This run uses the ASAP7 PDK with modified .lib files. The gates' delay, capacitance and power values were changed, so the results differ from those of the original ASAP7. The other PDK files (.lef, .gds, wire RC) are unchanged.

File: src/rtl/uartprobe_uart_rx_if.sv
// Receive-side byte stream between the UART deserializer and the probe's
// register-access logic, plus the per-frame error pulses.
interface uartprobe_uart_rx_if;
    logic       rx_valid;
    logic [7:0] rx_data;
    logic       rx_ready;
    logic       frame_err;
    logic       overrun;

    modport master (
        output rx_valid,
        output rx_data,
        output frame_err,
        output overrun,
        input  rx_ready
    );

    modport slave (
        input  rx_valid,
        input  rx_data,
        input  frame_err,
        input  overrun,
        output rx_ready
    );
endinterface

File: src/rtl/uartprobe_uart_rx.sv
// 8N1 UART receiver: two-flop synchronizer, mid-bit sampling FSM and a
// one-byte holding buffer presented as a valid/ready stream.
module uartprobe_uart_rx #(
    parameter int CYCLES_PER_BIT = 868
) (
    input  logic                       clk,
    input  logic                       aresetn,
    input  logic                       uart_rxd,
    uartprobe_uart_rx_if.master        rx
);

    localparam int N  = CYCLES_PER_BIT;
    localparam int H  = N / 2;
    localparam int CW = $clog2(N);
    localparam logic [CW-1:0] HALF_LAST = CW'(H - 1);
    localparam logic [CW-1:0] BIT_LAST  = CW'(N - 1);

    typedef enum logic [1:0] {
        S_IDLE,
        S_START,
        S_DATA,
        S_STOP
    } state_t;

    state_t          r_state;
    state_t          w_stateNext;
    logic            r_sync1;
    logic            r_rxdS;
    logic [CW-1:0]   r_cycleCnt;
    logic [CW-1:0]   w_cycleCntNext;
    logic [2:0]      r_bitCnt;
    logic [2:0]      w_bitCntNext;
    logic [7:0]      r_shift;
    logic [7:0]      w_shiftNext;
    logic            w_stopSample;
    logic            w_deliver;
    logic            w_badStop;
    logic            w_drain;
    logic            r_valid;
    logic [7:0]      r_data;
    logic            r_frameErr;
    logic            r_overrun;

    // Line idles high, so the synchronizer resets to 1 to avoid a false start bit.
    always_ff @(posedge clk or negedge aresetn) begin
        if (!aresetn) begin
            r_sync1 <= 1'b1;
            r_rxdS  <= 1'b1;
        end else begin
            r_sync1 <= uart_rxd;
            r_rxdS  <= r_sync1;
        end
    end

    always_ff @(posedge clk or negedge aresetn) begin
        if (!aresetn) begin
            r_state    <= S_IDLE;
            r_cycleCnt <= '0;
            r_bitCnt   <= '0;
            r_shift    <= '0;
        end else begin
            r_state    <= w_stateNext;
            r_cycleCnt <= w_cycleCntNext;
            r_bitCnt   <= w_bitCntNext;
            r_shift    <= w_shiftNext;
        end
    end

    always_comb begin
        w_stateNext    = r_state;
        w_cycleCntNext = r_cycleCnt + CW'(1);
        w_bitCntNext   = r_bitCnt;
        w_shiftNext    = r_shift;
        w_stopSample   = 1'b0;

        case (r_state)
            S_IDLE: begin
                w_cycleCntNext = '0;
                if (!r_rxdS) begin
                    w_stateNext = S_START;
                end
            end
            S_START: begin
                // A start bit that is high again at mid-bit was only a glitch.
                if (r_cycleCnt == HALF_LAST) begin
                    w_cycleCntNext = '0;
                    if (r_rxdS) begin
                        w_stateNext = S_IDLE;
                    end else begin
                        w_stateNext  = S_DATA;
                        w_bitCntNext = '0;
                    end
                end
            end
            S_DATA: begin
                if (r_cycleCnt == BIT_LAST) begin
                    w_cycleCntNext        = '0;
                    w_shiftNext[r_bitCnt] = r_rxdS;
                    w_bitCntNext          = r_bitCnt + 3'd1;
                    if (r_bitCnt == 3'd7) begin
                        w_stateNext = S_STOP;
                    end
                end
            end
            S_STOP: begin
                if (r_cycleCnt == BIT_LAST) begin
                    w_cycleCntNext = '0;
                    w_stopSample   = 1'b1;
                    w_stateNext    = S_IDLE;
                end
            end
            default: begin
                w_stateNext = S_IDLE;
            end
        endcase
    end

    assign w_deliver = w_stopSample && r_rxdS;
    assign w_badStop = w_stopSample && !r_rxdS;
    assign w_drain   = r_valid && rx.rx_ready;

    // A byte may load into a buffer that is being drained in the same cycle.
    always_ff @(posedge clk or negedge aresetn) begin
        if (!aresetn) begin
            r_valid    <= 1'b0;
            r_data     <= 8'h00;
            r_frameErr <= 1'b0;
            r_overrun  <= 1'b0;
        end else begin
            r_frameErr <= w_badStop;
            r_overrun  <= w_deliver && r_valid && !rx.rx_ready;
            if (w_deliver && (!r_valid || w_drain)) begin
                r_data  <= r_shift;
                r_valid <= 1'b1;
            end else if (w_drain) begin
                r_valid <= 1'b0;
            end
        end
    end

    assign rx.rx_valid  = r_valid;
    assign rx.rx_data   = r_data;
    assign rx.frame_err = r_frameErr;
    assign rx.overrun   = r_overrun;

endmodule

File: src/flat_wrapper.sv
// flat-port wrapper written by rule: the top's interface ports become plain ports
module uartprobe_uart_rx_flat 
#(
    parameter int CYCLES_PER_BIT = 868
)
  (clk, aresetn, uart_rxd, rx_rx_valid, rx_rx_data, rx_frame_err, rx_overrun, rx_rx_ready);
  uartprobe_uart_rx_if rx_i ();
  input  logic clk;
  input  logic aresetn;
  input  logic uart_rxd;
  output wire logic [$bits(rx_i.rx_valid)-1:0] rx_rx_valid;
  output wire logic [$bits(rx_i.rx_data)-1:0] rx_rx_data;
  output wire logic [$bits(rx_i.frame_err)-1:0] rx_frame_err;
  output wire logic [$bits(rx_i.overrun)-1:0] rx_overrun;
  input wire logic [$bits(rx_i.rx_ready)-1:0] rx_rx_ready;
  assign rx_rx_valid = rx_i.rx_valid;
  assign rx_rx_data = rx_i.rx_data;
  assign rx_frame_err = rx_i.frame_err;
  assign rx_overrun = rx_i.overrun;
  assign rx_i.rx_ready = rx_rx_ready;
  uartprobe_uart_rx #(.CYCLES_PER_BIT(CYCLES_PER_BIT)) u_core (.clk(clk), .aresetn(aresetn), .uart_rxd(uart_rxd), .rx(rx_i));
endmodule
File: config.mk
export PLATFORM = asap7
export DESIGN_NAME = uartprobe_uart_rx_flat
export DESIGN_NICKNAME = d
export VERILOG_FILES = /design/src/rtl/uartprobe_uart_rx_if.sv /design/src/rtl/uartprobe_uart_rx.sv /design/src/flat_wrapper.sv
export SDC_FILE = /design/constraint.sdc
export NUM_CORES = 1
export LEC_CHECK = 0
export CORE_ASPECT_RATIO = 0.9
export CORE_UTILIZATION = 55
export CORNER = TC
export CTS_CLUSTER_SIZE = 10
export DETAILED_ROUTE_END_ITERATION = 7
export DONT_BUFFER_PORTS = 1
export GPL_ROUTABILITY_DRIVEN = 0
export PLACE_DENSITY = 0.73
export SLEW_MARGIN = 30
export SYNTH_ARGS = -nofsm -noshare
export SYNTH_HDL_FRONTEND = slang
export SYNTH_SLANG_ARGS = --single-unit
export TC_NLDM_LIB_FILES = /design/modified/asap7sc7p5t_AO_RVT_TT_nldm_211120.lib /design/modified/asap7sc7p5t_INVBUF_RVT_TT_nldm_220122.lib /design/modified/asap7sc7p5t_OA_RVT_TT_nldm_211120.lib /design/modified/asap7sc7p5t_SIMPLE_RVT_TT_nldm_211120.lib /design/modified/asap7sc7p5t_SEQ_RVT_TT_nldm_220123.lib
File: constraint.sdc
# times in ps, capacitances in fF
create_clock -name clk -period 270 [get_ports clk]
set_clock_uncertainty 10 [all_clocks]
set_input_delay 13.5 -clock clk [delete_from_list [all_inputs] [get_ports clk]]
set_output_delay 13.5 -clock clk [all_outputs]
set_load 2 [all_outputs]
File: asap7_excerpts/config.mk
# From asap7/config.mk (excerpt)
# A value set with ?= is a default, which the design's own settings replace.
export DONT_USE_CELLS          = *x1p*_ASAP7* *xp*_ASAP7*
export DONT_USE_CELLS          += SDF* ICG*
export IO_PLACER_H             ?= M4
export IO_PLACER_V             ?= M5
export MIN_ROUTING_LAYER       ?= M2
export MIN_CLK_ROUTING_LAYER   ?= M4
export MAX_ROUTING_LAYER       ?= M7
File: asap7_excerpts/tech.lef
# From asap7/lef/asap7_tech_1x_201209.lef (excerpt)
LAYER M1
  TYPE ROUTING ;
  DIRECTION VERTICAL ;
  PITCH 0.036 ;
  WIDTH 0.018 ;
END M1
LAYER M2
  TYPE ROUTING ;
  DIRECTION HORIZONTAL ;
  WIDTH 0.018 ;
  PITCH 0.045 0.036 ;
END M2
LAYER M3
  TYPE ROUTING ;
  DIRECTION VERTICAL ;
  PITCH 0.036 ;
  WIDTH 0.018 ;
END M3
LAYER M4
  TYPE ROUTING ;
  DIRECTION HORIZONTAL ;
  PITCH 0.048 ;
  WIDTH 0.024 ;
END M4
LAYER M5
  TYPE ROUTING ;
  DIRECTION VERTICAL ;
  PITCH 0.048 ;
  WIDTH 0.024 ;
END M5
LAYER M6
  TYPE ROUTING ;
  DIRECTION HORIZONTAL ;
  PITCH 0.064 ;
  WIDTH 0.032 ;
END M6
LAYER M7
  TYPE ROUTING ;
  DIRECTION VERTICAL ;
  PITCH 0.064 ;
  WIDTH 0.032 ;
  TYPE ROUTING ;
  DIRECTION VERTICAL ;
END M7
# From asap7/lef/asap7sc7p5t_28_R_1x_220121a.lef (excerpt)
SITE asap7sc7p5t
  CLASS CORE ;
  SIZE 0.054 BY 0.270 ;
END asap7sc7p5t
File: asap7_excerpts/setRC.tcl
# From asap7/setRC.tcl (excerpt)
# kohm/um and fF/um, for estimates until the routed wires are extracted.
set_layer_rc -layer M2 -resistance 4.62311E-02 -capacitance 1.84542E-01
set_layer_rc -layer M3 -resistance 3.63251E-02 -capacitance 1.53955E-01
set_layer_rc -layer M4 -resistance 2.03083E-02 -capacitance 1.89434E-01
set_layer_rc -layer M5 -resistance 1.93005E-02 -capacitance 1.71593E-01
set_layer_rc -layer M6 -resistance 1.18619E-02 -capacitance 1.76146E-01
set_layer_rc -layer M7 -resistance 1.25311E-02 -capacitance 1.47030E-01
set_wire_rc -signal -resistance 3.23151E-02 -capacitance 1.73323E-01
set_wire_rc -clock -resistance 5.13971E-02 -capacitance 1.44549E-01
File: asap7_excerpts/modified/cells.lib
/* Modified .lib (not the original ASAP7 values) */
/* An excerpt, not the whole library; the values are the modified ones that the flow read. It holds,
   for a selection of cell families, the type with the most instances after synthesis. Some cells of
   the worst setup path after synthesis are included. Some of that path's arcs have their delay
   table, with only the index points near the path's slews and loads. Of an arc's conditions, only
   those that set its delay on the path are kept. The other tables are samples, cut to their first
   index points. All files have the units and conditions of the first. Everything else is left out.
   */
/* /design/modified/asap7sc7p5t_AO_RVT_TT_nldm_211120.lib (modified) */
library (asap7sc7p5t_AO_RVT_TT_nldm_211120) {
  delay_model : table_lookup;
  capacitive_load_unit (1,ff);
  leakage_power_unit : "1pW";
  time_unit : "1ps";
  voltage_unit : "1V";
  input_threshold_pct_fall : 50;
  input_threshold_pct_rise : 50;
  nom_voltage : 0.7;
  output_threshold_pct_fall : 50;
  output_threshold_pct_rise : 50;
  slew_lower_threshold_pct_fall : 10;
  slew_lower_threshold_pct_rise : 10;
  slew_upper_threshold_pct_fall : 90;
  slew_upper_threshold_pct_rise : 90;
  lu_table_template (delay_template_7x7_x1) {
    variable_1 : input_net_transition;
    variable_2 : total_output_net_capacitance;
  }
  cell (AOI21x1_ASAP7_75t_R) {
    area : 0.11664;
    leakage_power () {
      value : 191.708;
    }
    pin (Y) {
      direction : output;
      function : "(!A1 * !B) + (!A2 * !B)";
      timing () {
        related_pin : "A1";
        timing_sense : negative_unate;
        timing_type : combinational;
        cell_rise (delay_template_7x7_x1) {
          index_1 ("5, 10, 20");
          index_2 ("0.36, 0.72, 1.44");
          values ( \
            "5.18111, 6.15005, 8.01184", \
            "5.97196, 6.9317, 8.80463", \
            "7.15195, 8.30731, 10.3886" \
          );
        }
      }
    }
    pin (A1) {
      direction : input;
      capacitance : 1.39065;
      rise_capacitance : 1.37354;
      fall_capacitance : 1.39065;
    }
    pin (A2) {
      direction : input;
      capacitance : 1.20411;
      rise_capacitance : 1.20411;
      fall_capacitance : 1.20308;
    }
    pin (B) {
      direction : input;
      capacitance : 1.41796;
      rise_capacitance : 1.41796;
      fall_capacitance : 1.4155;
    }
  }
}
/* /design/modified/asap7sc7p5t_INVBUF_RVT_TT_nldm_220122.lib (modified) */
library (asap7sc7p5t_INVBUF_RVT_TT_nldm_211120) {
  lu_table_template (delay_template_7x7_x1) {
    variable_1 : input_net_transition;
    variable_2 : total_output_net_capacitance;
  }
  cell (BUFx2_ASAP7_75t_R) {
    area : 0.0729;
    leakage_power () {
      value : 283.766;
    }
    pin (Y) {
      direction : output;
      function : "A";
      timing () {
        related_pin : "A";
        timing_sense : positive_unate;
        timing_type : combinational;
        cell_rise (delay_template_7x7_x1) {
          index_1 ("5, 10, 20");
          index_2 ("1.44, 2.88, 5.76");
          values ( \
            "13.3685, 15.9859, 20.7024", \
            "14.7718, 17.3342, 22.1371", \
            "17.322, 19.9017, 24.5974" \
          );
        }
      }
    }
    pin (A) {
      direction : input;
      capacitance : 0.560993;
      rise_capacitance : 0.560993;
      fall_capacitance : 0.560941;
    }
  }
  cell (INVx1_ASAP7_75t_R) {
    area : 0.04374;
    leakage_power () {
      value : 69.576;
    }
    pin (Y) {
      direction : output;
      function : "!A";
    }
    pin (A) {
      direction : input;
      capacitance : 0.626127;
      rise_capacitance : 0.626127;
      fall_capacitance : 0.625843;
    }
  }
  cell (INVx2_ASAP7_75t_R) {
    area : 0.05832;
    pin (Y) {
      direction : output;
      function : "!A";
      timing () {
        related_pin : "A";
        timing_sense : negative_unate;
        timing_type : combinational;
        cell_fall (delay_template_7x7_x1) {
          index_1 ("40, 80");
          index_2 ("1.44, 2.88");
          values ( \
            "11.2138, 15.3745", \
            "14.6311, 20.3864" \
          );
        }
      }
    }
    pin (A) {
      direction : input;
      capacitance : 1.20474;
      rise_capacitance : 1.20474;
      fall_capacitance : 1.20353;
    }
  }
}
/* /design/modified/asap7sc7p5t_OA_RVT_TT_nldm_211120.lib (modified) */
library (asap7sc7p5t_OA_RVT_TT_nldm_211120) {
  lu_table_template (delay_template_7x7_x1) {
    variable_1 : input_net_transition;
    variable_2 : total_output_net_capacitance;
  }
  cell (OA21x2_ASAP7_75t_R) {
    area : 0.10206;
    leakage_power () {
      value : 366.313;
    }
    pin (Y) {
      direction : output;
      function : "(A1 * B) + (A2 * B)";
    }
    pin (A1) {
      direction : input;
      capacitance : 0.599059;
      rise_capacitance : 0.590917;
      fall_capacitance : 0.599059;
    }
    pin (A2) {
      direction : input;
      capacitance : 0.631682;
      rise_capacitance : 0.630638;
      fall_capacitance : 0.631682;
    }
    pin (B) {
      direction : input;
      capacitance : 0.618466;
      rise_capacitance : 0.618466;
      fall_capacitance : 0.61032;
    }
  }
  cell (OA33x2_ASAP7_75t_R) {
    area : 0.1458;
    pin (Y) {
      direction : output;
      function : "(A1 * B1) + (A1 * B2) + (A1 * B3) + (A2 * B1) + (A2 * B2) + (A2 * B3) + (A3 * B1) + (A3 * B2) + (A3 * B3)";
      timing () {
        related_pin : "B1";
        timing_sense : positive_unate;
        timing_type : combinational;
        when : "(A1 * !A2 * !A3 * !B2 * !B3)";
        cell_fall (delay_template_7x7_x1) {
          index_1 ("10, 20, 40");
          index_2 ("1.44, 2.88");
          values ( \
            "34.19, 38.3642", \
            "35.8177, 39.9857", \
            "39.0699, 43.229" \
          );
        }
      }
    }
    pin (A1) {
      direction : input;
      capacitance : 0.557013;
      rise_capacitance : 0.555835;
      fall_capacitance : 0.557013;
    }
    pin (A2) {
      direction : input;
      capacitance : 0.524696;
      rise_capacitance : 0.524515;
      fall_capacitance : 0.524696;
    }
    pin (A3) {
      direction : input;
      capacitance : 0.594476;
      rise_capacitance : 0.594476;
      fall_capacitance : 0.585711;
    }
    pin (B1) {
      direction : input;
      capacitance : 0.592771;
      rise_capacitance : 0.58558;
      fall_capacitance : 0.592771;
    }
    pin (B2) {
      direction : input;
      capacitance : 0.571835;
      rise_capacitance : 0.564977;
      fall_capacitance : 0.571835;
    }
    pin (B3) {
      direction : input;
      capacitance : 0.631873;
      rise_capacitance : 0.631873;
      fall_capacitance : 0.631862;
    }
  }
}
/* /design/modified/asap7sc7p5t_SIMPLE_RVT_TT_nldm_211120.lib (modified) */
library (asap7sc7p5t_SIMPLE_RVT_TT_nldm_211120) {
  lu_table_template (delay_template_7x7_x1) {
    variable_1 : input_net_transition;
    variable_2 : total_output_net_capacitance;
  }
  power_lut_template (power_template_7x7_x1) {
    variable_1 : input_transition_time;
    variable_2 : total_output_net_capacitance;
  }
  cell (AND2x2_ASAP7_75t_R) {
    area : 0.08748;
    leakage_power () {
      value : 175.25;
    }
    pin (Y) {
      direction : output;
      function : "(A * B)";
      timing () {
        related_pin : "A";
        timing_sense : positive_unate;
        timing_type : combinational;
        cell_rise (delay_template_7x7_x1) {
          index_1 ("5, 10, 20");
          index_2 ("1.44, 2.88");
          values ( \
            "16.0897, 19.0566", \
            "17.0927, 20.0506", \
            "19.0042, 21.9571" \
          );
        }
      }
      internal_power () {
        related_pin : "B";
        rise_power (power_template_7x7_x1) {
          index_1 ("5, 10, 20");
          index_2 ("1.44, 2.88, 5.76");
          values ( \
            "0.213618, 0.223289, 0.233192", \
            "0.209492, 0.219057, 0.229187", \
            "0.20206, 0.207611, 0.216445" \
          );
        }
      }
    }
    pin (A) {
      direction : input;
      capacitance : 0.41566;
      rise_capacitance : 0.41566;
      fall_capacitance : 0.404289;
    }
    pin (B) {
      direction : input;
      capacitance : 0.452637;
      rise_capacitance : 0.452381;
      fall_capacitance : 0.452637;
    }
  }
  cell (NAND2x1_ASAP7_75t_R) {
    area : 0.08748;
    leakage_power () {
      value : 142.327;
    }
    pin (Y) {
      direction : output;
      function : "(!A) + (!B)";
      timing () {
        related_pin : "A";
        timing_sense : negative_unate;
        timing_type : combinational;
        cell_rise (delay_template_7x7_x1) {
          index_1 ("5, 10");
          index_2 ("0.72, 1.44, 2.88");
          values ( \
            "5.60363, 7.2043, 10.3263", \
            "6.52995, 8.18316, 11.2947" \
          );
        }
      }
      internal_power () {
        related_pin : "B";
        rise_power (power_template_7x7_x1) {
          index_1 ("5, 10, 20");
          index_2 ("0.72, 1.44, 2.88");
          values ( \
            "0.143482, 0.14919, 0.153813", \
            "0.137838, 0.142309, 0.147482", \
            "0.132254, 0.135656, 0.14081" \
          );
        }
      }
    }
    pin (A) {
      direction : input;
      capacitance : 0.980281;
      rise_capacitance : 0.980281;
      fall_capacitance : 0.944431;
    }
    pin (B) {
      direction : input;
      capacitance : 0.980428;
      rise_capacitance : 0.978955;
      fall_capacitance : 0.980428;
    }
  }
  cell (NOR2x1_ASAP7_75t_R) {
    area : 0.08748;
    leakage_power () {
      value : 173.973;
    }
    pin (Y) {
      direction : output;
      function : "(!A * !B)";
      timing () {
        related_pin : "A";
        timing_sense : negative_unate;
        timing_type : combinational;
        cell_rise (delay_template_7x7_x1) {
          index_1 ("5, 10");
          index_2 ("0.72, 1.44");
          values ( \
            "5.41275, 7.04902", \
            "6.28966, 7.93885" \
          );
        }
      }
    }
    pin (A) {
      direction : input;
      capacitance : 0.981333;
      rise_capacitance : 0.944468;
      fall_capacitance : 0.981333;
    }
    pin (B) {
      direction : input;
      capacitance : 0.996836;
      rise_capacitance : 0.996836;
      fall_capacitance : 0.994416;
    }
  }
  cell (OR3x1_ASAP7_75t_R) {
    area : 0.08748;
    leakage_power () {
      value : 194.609;
    }
    pin (Y) {
      direction : output;
      function : "(A) + (B) + (C)";
    }
    pin (A) {
      direction : input;
      capacitance : 0.603339;
      rise_capacitance : 0.603339;
      fall_capacitance : 0.6012;
    }
    pin (B) {
      direction : input;
      capacitance : 0.564123;
      rise_capacitance : 0.552578;
      fall_capacitance : 0.564123;
    }
    pin (C) {
      direction : input;
      capacitance : 0.564415;
      rise_capacitance : 0.551792;
      fall_capacitance : 0.564415;
    }
  }
  cell (OR5x1_ASAP7_75t_R) {
    area : 0.11664;
    pin (Y) {
      direction : output;
      function : "(A) + (B) + (C) + (D) + (E)";
      timing () {
        related_pin : "D";
        timing_sense : positive_unate;
        timing_type : combinational;
        cell_fall (delay_template_7x7_x1) {
          index_1 ("5, 10, 20, 40");
          index_2 ("2.88, 5.76, 11.52");
          values ( \
            "39.5468, 47.8484, 62.2033", \
            "40.3364, 48.6496, 63.0336", \
            "41.756, 50.0566, 64.4403", \
            "44.2348, 52.5365, 66.929" \
          );
        }
      }
    }
    pin (A) {
      direction : input;
      capacitance : 0.526994;
      rise_capacitance : 0.526994;
      fall_capacitance : 0.525603;
    }
    pin (B) {
      direction : input;
      capacitance : 0.47906;
      rise_capacitance : 0.467319;
      fall_capacitance : 0.47906;
    }
    pin (C) {
      direction : input;
      capacitance : 0.477366;
      rise_capacitance : 0.465288;
      fall_capacitance : 0.477366;
    }
    pin (D) {
      direction : input;
      capacitance : 0.478009;
      rise_capacitance : 0.466182;
      fall_capacitance : 0.478009;
    }
    pin (E) {
      direction : input;
      capacitance : 0.516063;
      rise_capacitance : 0.503379;
      fall_capacitance : 0.516063;
    }
  }
  cell (TIEHIx1_ASAP7_75t_R) {
    area : 0.04374;
    leakage_power () {
      value : 1.19249;
    }
    pin (H) {
      direction : output;
      function : "1";
    }
  }
  cell (XNOR2x1_ASAP7_75t_R) {
    area : 0.17496;
    leakage_power () {
      value : 520.46;
    }
    pin (Y) {
      direction : output;
      function : "(A * B) + (!A * !B)";
      timing () {
        related_pin : "A";
        timing_sense : positive_unate;
        timing_type : combinational;
        when : "B";
        cell_rise (delay_template_7x7_x1) {
          index_1 ("5, 10, 20");
          index_2 ("0.72, 1.44");
          values ( \
            "15.82, 17.6035", \
            "16.9982, 18.7032", \
            "19.5675, 21.2639" \
          );
        }
      }
    }
    pin (A) {
      direction : input;
      capacitance : 1.76269;
      rise_capacitance : 1.72418;
      fall_capacitance : 1.76269;
    }
    pin (B) {
      direction : input;
      capacitance : 1.75897;
      rise_capacitance : 1.74631;
      fall_capacitance : 1.75897;
    }
  }
}
/* /design/modified/asap7sc7p5t_SEQ_RVT_TT_nldm_220123.lib (modified) */
library (asap7sc7p5t_SEQ_RVT_TT_nldm_220123) {
  lu_table_template (delay_template_7x7) {
    variable_1 : input_net_transition;
    variable_2 : total_output_net_capacitance;
  }
  power_lut_template (passive_power_template_7x1) {
    variable_1 : input_transition_time;
  }
  cell (DFFASRHQNx1_ASAP7_75t_R) {
    area : 0.37908;
    leakage_power () {
      value : 502.086;
    }
    pin (QN) {
      direction : output;
      function : "IQN";
      timing () {
        related_pin : "CLK";
        timing_sense : non_unate;
        timing_type : rising_edge;
        cell_rise (delay_template_7x7) {
          index_1 ("5, 10");
          index_2 ("1.44, 2.88, 5.76");
          values ( \
            "54.2137, 62.4015, 75.9444", \
            "55.8678, 64.0612, 77.6049" \
          );
        }
      }
    }
    pin (CLK) {
      direction : input;
      capacitance : 0.388835;
      rise_capacitance : 0.388835;
      fall_capacitance : 0.387321;
      internal_power () {
        when : "(!D * !RESETN * !SETN * !QN)";
        rise_power (passive_power_template_7x1) {
          index_1 ("5, 10");
          values ( \
            "0.216281, 0.213927" \
          );
        }
      }
    }
    pin (D) {
      direction : input;
      capacitance : 0.47181;
      rise_capacitance : 0.47181;
      fall_capacitance : 0.469354;
    }
    pin (RESETN) {
      direction : input;
      capacitance : 0.621424;
      rise_capacitance : 0.621424;
      fall_capacitance : 0.619352;
    }
    pin (SETN) {
      direction : input;
      capacitance : 0.906738;
      rise_capacitance : 0.904882;
      fall_capacitance : 0.906738;
    }
    ff (IQN,IQNN) {
      clear : "!SETN";
      clocked_on : "CLK";
      next_state : "!D";
      preset : "!RESETN";
    }
  }
}
# results with the modified .lib
### Use of the excerpt's cells after synthesis

Instances and area:

| cell type | count | area (um2) |
|---|---|---|
| DFFASRHQNx1 | 36 | 13.647 |
| INVx1 | 28 | 1.225 |
| AND2x2 | 17 | 1.487 |
| NAND2x1 | 16 | 1.400 |
| OA21x2 | 9 | 0.919 |
| OR3x1 | 9 | 0.787 |
| AOI21x1 | 8 | 0.933 |
| OR5x1 | 8 | 0.933 |
| NOR2x1 | 5 | 0.437 |
| BUFx2 | 2 | 0.146 |
| XNOR2x1 | 1 | 0.175 |
| OA33x2 | 1 | 0.146 |
| INVx2 | 1 | 0.058 |
| TIEHIx1 | 1 | 0.044 |
| other types (13) | 40 | 4.126 |
| total | 182 | 26.463 |

### Cell delays on the worst setup path before layout

Ideal clock, no wire load.

| launch | value |
|---|---|
| kind | flip-flop to flip-flop |
| clock arrival at the launching flip-flop | 0.0 ps |

Arc by arc:

| cell type | arc | edges | input slew (ps) | fanout | output load (fF) | cell delay (ps) | arrival at the output (ps) |
|---|---|---|---|---|---|---|---|
| DFFASRHQNx1 | CLK->QN | rise->rise | 0.0 | 8 | 5.39 | 72.6 | 72.6 |
| INVx2 | A->Y | rise->fall | 57.8 | 4 | 2.01 | 14.7 | 87.2 |
| OR5x1 | D->Y | fall->fall | 16.6 | 7 | 3.56 | 43.2 | 130.5 |
| OA33x2 | B1->Y | fall->fall | 25.4 | 3 | 2.24 | 39.0 | 169.5 |
| OAI21x1 | A1->Y | fall->rise | 17.7 | 1 | 0.62 | 12.3 | 181.8 |
| OA21x2 | B->Y | rise->rise | 13.9 | 1 | 0.47 | 19.0 | 200.8 |

| end of the path | value |
|---|---|
| arrival time | 200.8 ps |
| data required time | 242.2 ps |
| setup slack | 41.4 ps |

# results with the modified .lib
==> implementation parameters <==
Parameter                              Value

Run status
  Result of the run ... complete, no violations

STA
  Relative slew margins ... between 60% and 70%
  Final TNS setup ... 0 ps
  Worst Tran Pin Value ... 98.7 ps
  Final hold violation count ... 0
  F_max ... 4160 MHz
  Number of slew-limit violations in the final report ... 0
  Final Setup Violations ... 0
  Final min period ... between 200 and 250 ps
  Portion of the clock cycle consumed by the worst path in the final layout ... 88.9%
  RSZ-0062 raised after global routing ... false
  Minimum setup slack in the final design ... a little under 30 ps
  Worst-case hold slack ... 5.65 ps

Synthesis
  Adder-cell share of the synthesized area ... 0%
  Main combinational cell family by area after synthesis ... simple AND/OR/NAND/NOR gates
  Fraction of the mapped netlist area in simple logic gates ... between 20% and 30%
  Seq/Total Area, Yosys ... approximately half
  Netlist area before placement ... roughly 26 sq um
  Biggest area contributors in the synthesized netlist ... DFFASRHQNx1 52%, AND2x2 5.6%, NAND2x1 5.3%
  Area share of the largest cell type after synthesis ... between 50 and 60%
  Count of mapped cells out of synthesis ... 182
  Post-Syn Area per Cell ... ~0.15 sq um
  Number of unique standard cell types used by synthesis ... 27
  Parity-gate share of the synthesized area counting xor and xnor cells ... between 1.5 and 2%
  Compound-gate portion of the synthesized area ... about an eighth
  Cell type with the highest aggregate area in the netlist ... DFFASRHQNx1
  Synth warn ... 1
  FF+latch count, synth ... 36

Flow run
  Maximum capacitance violations ... 0

Setup path
  Endpoint kind of the worst setup timing path ... register
  Top Family by Delay on Critical Path ... simple AND/OR/NAND/NOR gates
  Critical path class ... reg2reg
  Critical Path Max Stage Delay ... roughly 74 ps
  Cell with the largest stage delay on the worst path ... DFFASRHQNx1
  CP Launch Point ... u_core.r_cycleCnt[7]$_DFF_PN0_
  Number of buffers and inverters on the critical path ... 1
  Critical Path Start Type ... register
  Cells along the critical path ... INVx1 -> OR4x1 -> OR5x1 -> AND2x2 -> AOI21x1
  Source of the worst register-to-register timing path ... u_core.r_cycleCnt[7]$_DFF_PN0_
  WP data required ... 283 ps
  Signal arrival time at the worst endpoint ... approximately 250 ps
  Worst-path fanout max ... 9

Floorplanning
  Ports placed on the boundary ... 15
  Die Area ... 79.9 sq um
  Core region area ... about 47 sq um
  DIE HEIGHT ... roughly 8.6 microns
  Die extent in x ... 9.31 microns
  Initial Util ... roughly 56%
  Floorplan row count ... 24

Global route
  M4 track demand over resource in global routing ... approximately 2.8%
  Global-route M3 utilization ... 15.4%
  Vias in the first global route ... 1676
  Congestion Overflow GR ... 0
  Global route hottest layer ... M2
  Maximum number of pins on one net before global-route repair ... 35
  Global-route usage over all layers ... under 10%
  Global-route M2 utilization ... between 10% and 20%
  First-pass GRT wire length ... 766 microns

Routing
  Post-detailed-route via-to-cell ratio ... between 6 and 7
  Post-detailed-route count of antenna-violating nets ... 0
  Wire length reported by the detailed router ... roughly 440 microns
  Final routed wire length divided by cell count ... between 1.5 and 2 microns
  Pre-antenna DRT Iters ... 2
  Total via count in the routed design ... about 1800
  Number of DRC markers in iteration 0 ... 27
  DRC ... 0

Worst hold path
  Path class of the lowest-slack min-delay path ... in2reg
  Start point of the worst hold path ... rx_rx_ready

CTS
  Clock net sink count ... 36
  Post-CTS repair timing setup buffer count ... 0
  Buffer cell driving the clock tree root ... BUFx2
  Post-cts hold buffer count ... 17
  Count of H-tree levels built during CTS ... 2
  Maximum root-to-sink buffer count ... 2
  CTS clock-pin slew for the worst setup and hold paths ... about 23 ps
  Insertion delay to the later sink of the worst-skew pair ... roughly 40 ps
  Resized cells post-CTS ... 0
  Clock buffer count from CTS ... 5
  Clock tree from TritonCTS ... built

Final layout
  Final instance count without filler cells ... between 200 and 300
  Total number of nets in the final design ... between 200 and 250
  Filler cells ... ~250
  Area growth, synth to finish ... 17.7%
  Antenna fix cells ... 0
  Layout cell share with drive strength beyond 1 ... a little over a quarter

Power and ir drop
  Leak ... just under 40 nW
  VDD IR max ... 0.00126 V
  Power density relative to cell area ... 5240 nW/um^2
  Total power consumption of the routed design ... 0.000163 W

Placement
  Number of buffers inserted by port buffering ... 0
  DP HPWL ... between 300 and 400 microns
  DP Cell Count ... roughly 260
  Post-Place Setup Slack ... 32.6 ps
[layer usage]
| layer | part of all wire [%] | up-vias | wire length, microns |
|---|---|---|---|
| M3 | 53 | 107 | 235 |
| M4 | 9.1 | 15 | 40 |
| M2 | 35 | 1019 | 154 |
| M1 | - | 691 | - |
| M6 | 0 | 0 | 0 |
| M5 | 2.0 | 0 | 9 |
| M7 | 0 | - | 0 |
[final timing paths]
kind / endpoint / cells after the start / slack (ps)
worst max register to register: u_core.rx.rx_data[1]$_DFFE_PN0P_ / 5 / 30
worst min register to register: u_core.r_rxdS$_DFF_PN1_ / 1 / 34
worst min-delay path: u_core.rx.rx_valid$_DFFE_PN0P_ / 5 / 6
max in group asynchronous: u_core.r_bitCnt[0]$_DFFE_PN0P_ / 6 / 188
worst max-delay path: u_core.rx.rx_data[1]$_DFFE_PN0P_ / 5 / 30
min in group asynchronous: u_core.r_sync1$_DFF_PN1_ / 6 / 10
[per-stage QoR]
stage	util, %	cell area (sq um)
after floorplan	-	28.0
after global placement	62.5	29.3
after detailed placement	62.5	29.3
after CTS	66.4	31.1
after global routing	66.4	31.1
final	66.4	31.1
[synthesized netlist by cell type]
library cell and count:
DFFASRHQNx1 36, INVx1 28, AND2x2 17, NAND2x1 16, OA21x2 9, OR3x1 9, AND3x1 8, AOI21x1 8
OR5x1 8, OAI21x1 6, OR2x2 6, OR4x1 6, NOR2x1 5, AND4x1 3, AO21x1 3, AND5x1 2
BUFx2 2, AO21x2 1, AO22x1 1, BUFx4f 1, INVx2 1, OA211x2 1, OA33x2 1, TIEHIx1 1
XNOR2x1 1, XNOR2x2 1, XOR2x2 1
[state kept, by name, indices dropped and copies added (netlist names)]
| register | cells |
|---|---|
| u_core.r_shift | 8 |
| u_core.rx.frame_err | 1 |
| u_core.r_rxdS | 1 |
| u_core.r_bitCnt | 3 |
| u_core.r_sync1 | 1 |
| u_core.rx.rx_data | 8 |
| u_core.r_state | 2 |
| u_core.rx.rx_valid | 1 |
| u_core.r_cycleCnt | 10 |
| u_core.rx.overrun | 1 |
[layout by cell type (no fill, tap or decap), drive strengths merged]
cell | Yosys | final
BUF | 3 | 25
INV | 29 | 31
XOR2 | 1 | 1
OR5 | 8 | 8
NOR2 | 5 | 5
OA21 | 9 | 9
OR3 | 9 | 9
NAND2 | 16 | 16
TIEHI | 1 | 36
OR2 | 6 | 6
OA33 | 1 | 1
AO22 | 1 | 1
AOI21 | 8 | 8
DFFASRHQN | 36 | 36
AND3 | 8 | 8
XNOR2 | 2 | 2
AND2 | 17 | 17
AND5 | 2 | 2
OAI21 | 6 | 6
OA211 | 1 | 1
AND4 | 3 | 3
AO21 | 4 | 4
OR4 | 6 | 6
[tightest hold or removal path, cell delays in order]
cell     delay, ps
BUFx2           10
BUFx2           13
BUFx2           13
OAI21x1          7
BUFx2           13
[area by class of cell]
type	instances	area (sq um)	area share [%]
Sequential cell	36	13.6	43.8
Multi-Input combinational cell	113	11.2	36.0
Tie cell	36	1.57	5.06
Timing Repair Buffer	19	1.41	4.54
Tap cell	48	1.40	4.49
Inverter	29	1.28	4.12
Clock buffer	6	0.481	1.54
Clock inverter	2	0.117	0.375
[kinds of logic after synthesis]
| group | count (synthesis) |
|---|---|
| buf+inv | 32 |
| compound gates | 30 |
| other cells | 1 |
| flops | 36 |
| xor+xnor | 3 |
| simple gates | 80 |
[report_power, final]
| group | leakage [nW] | switching (W) | internal [W] |
|---|---|---|---|
| clock | 1.17 | 0.0000461 | 0.0000231 |
| combinational | 27.9 | 0.00000789 | 0.00000282 |
| sequential | 10.2 | 0.000000450 | 0.0000829 |
| total | 39.3 | 0.0000544 | 0.000109 |
Note: power is estimated with default switching activity, not from simulation.
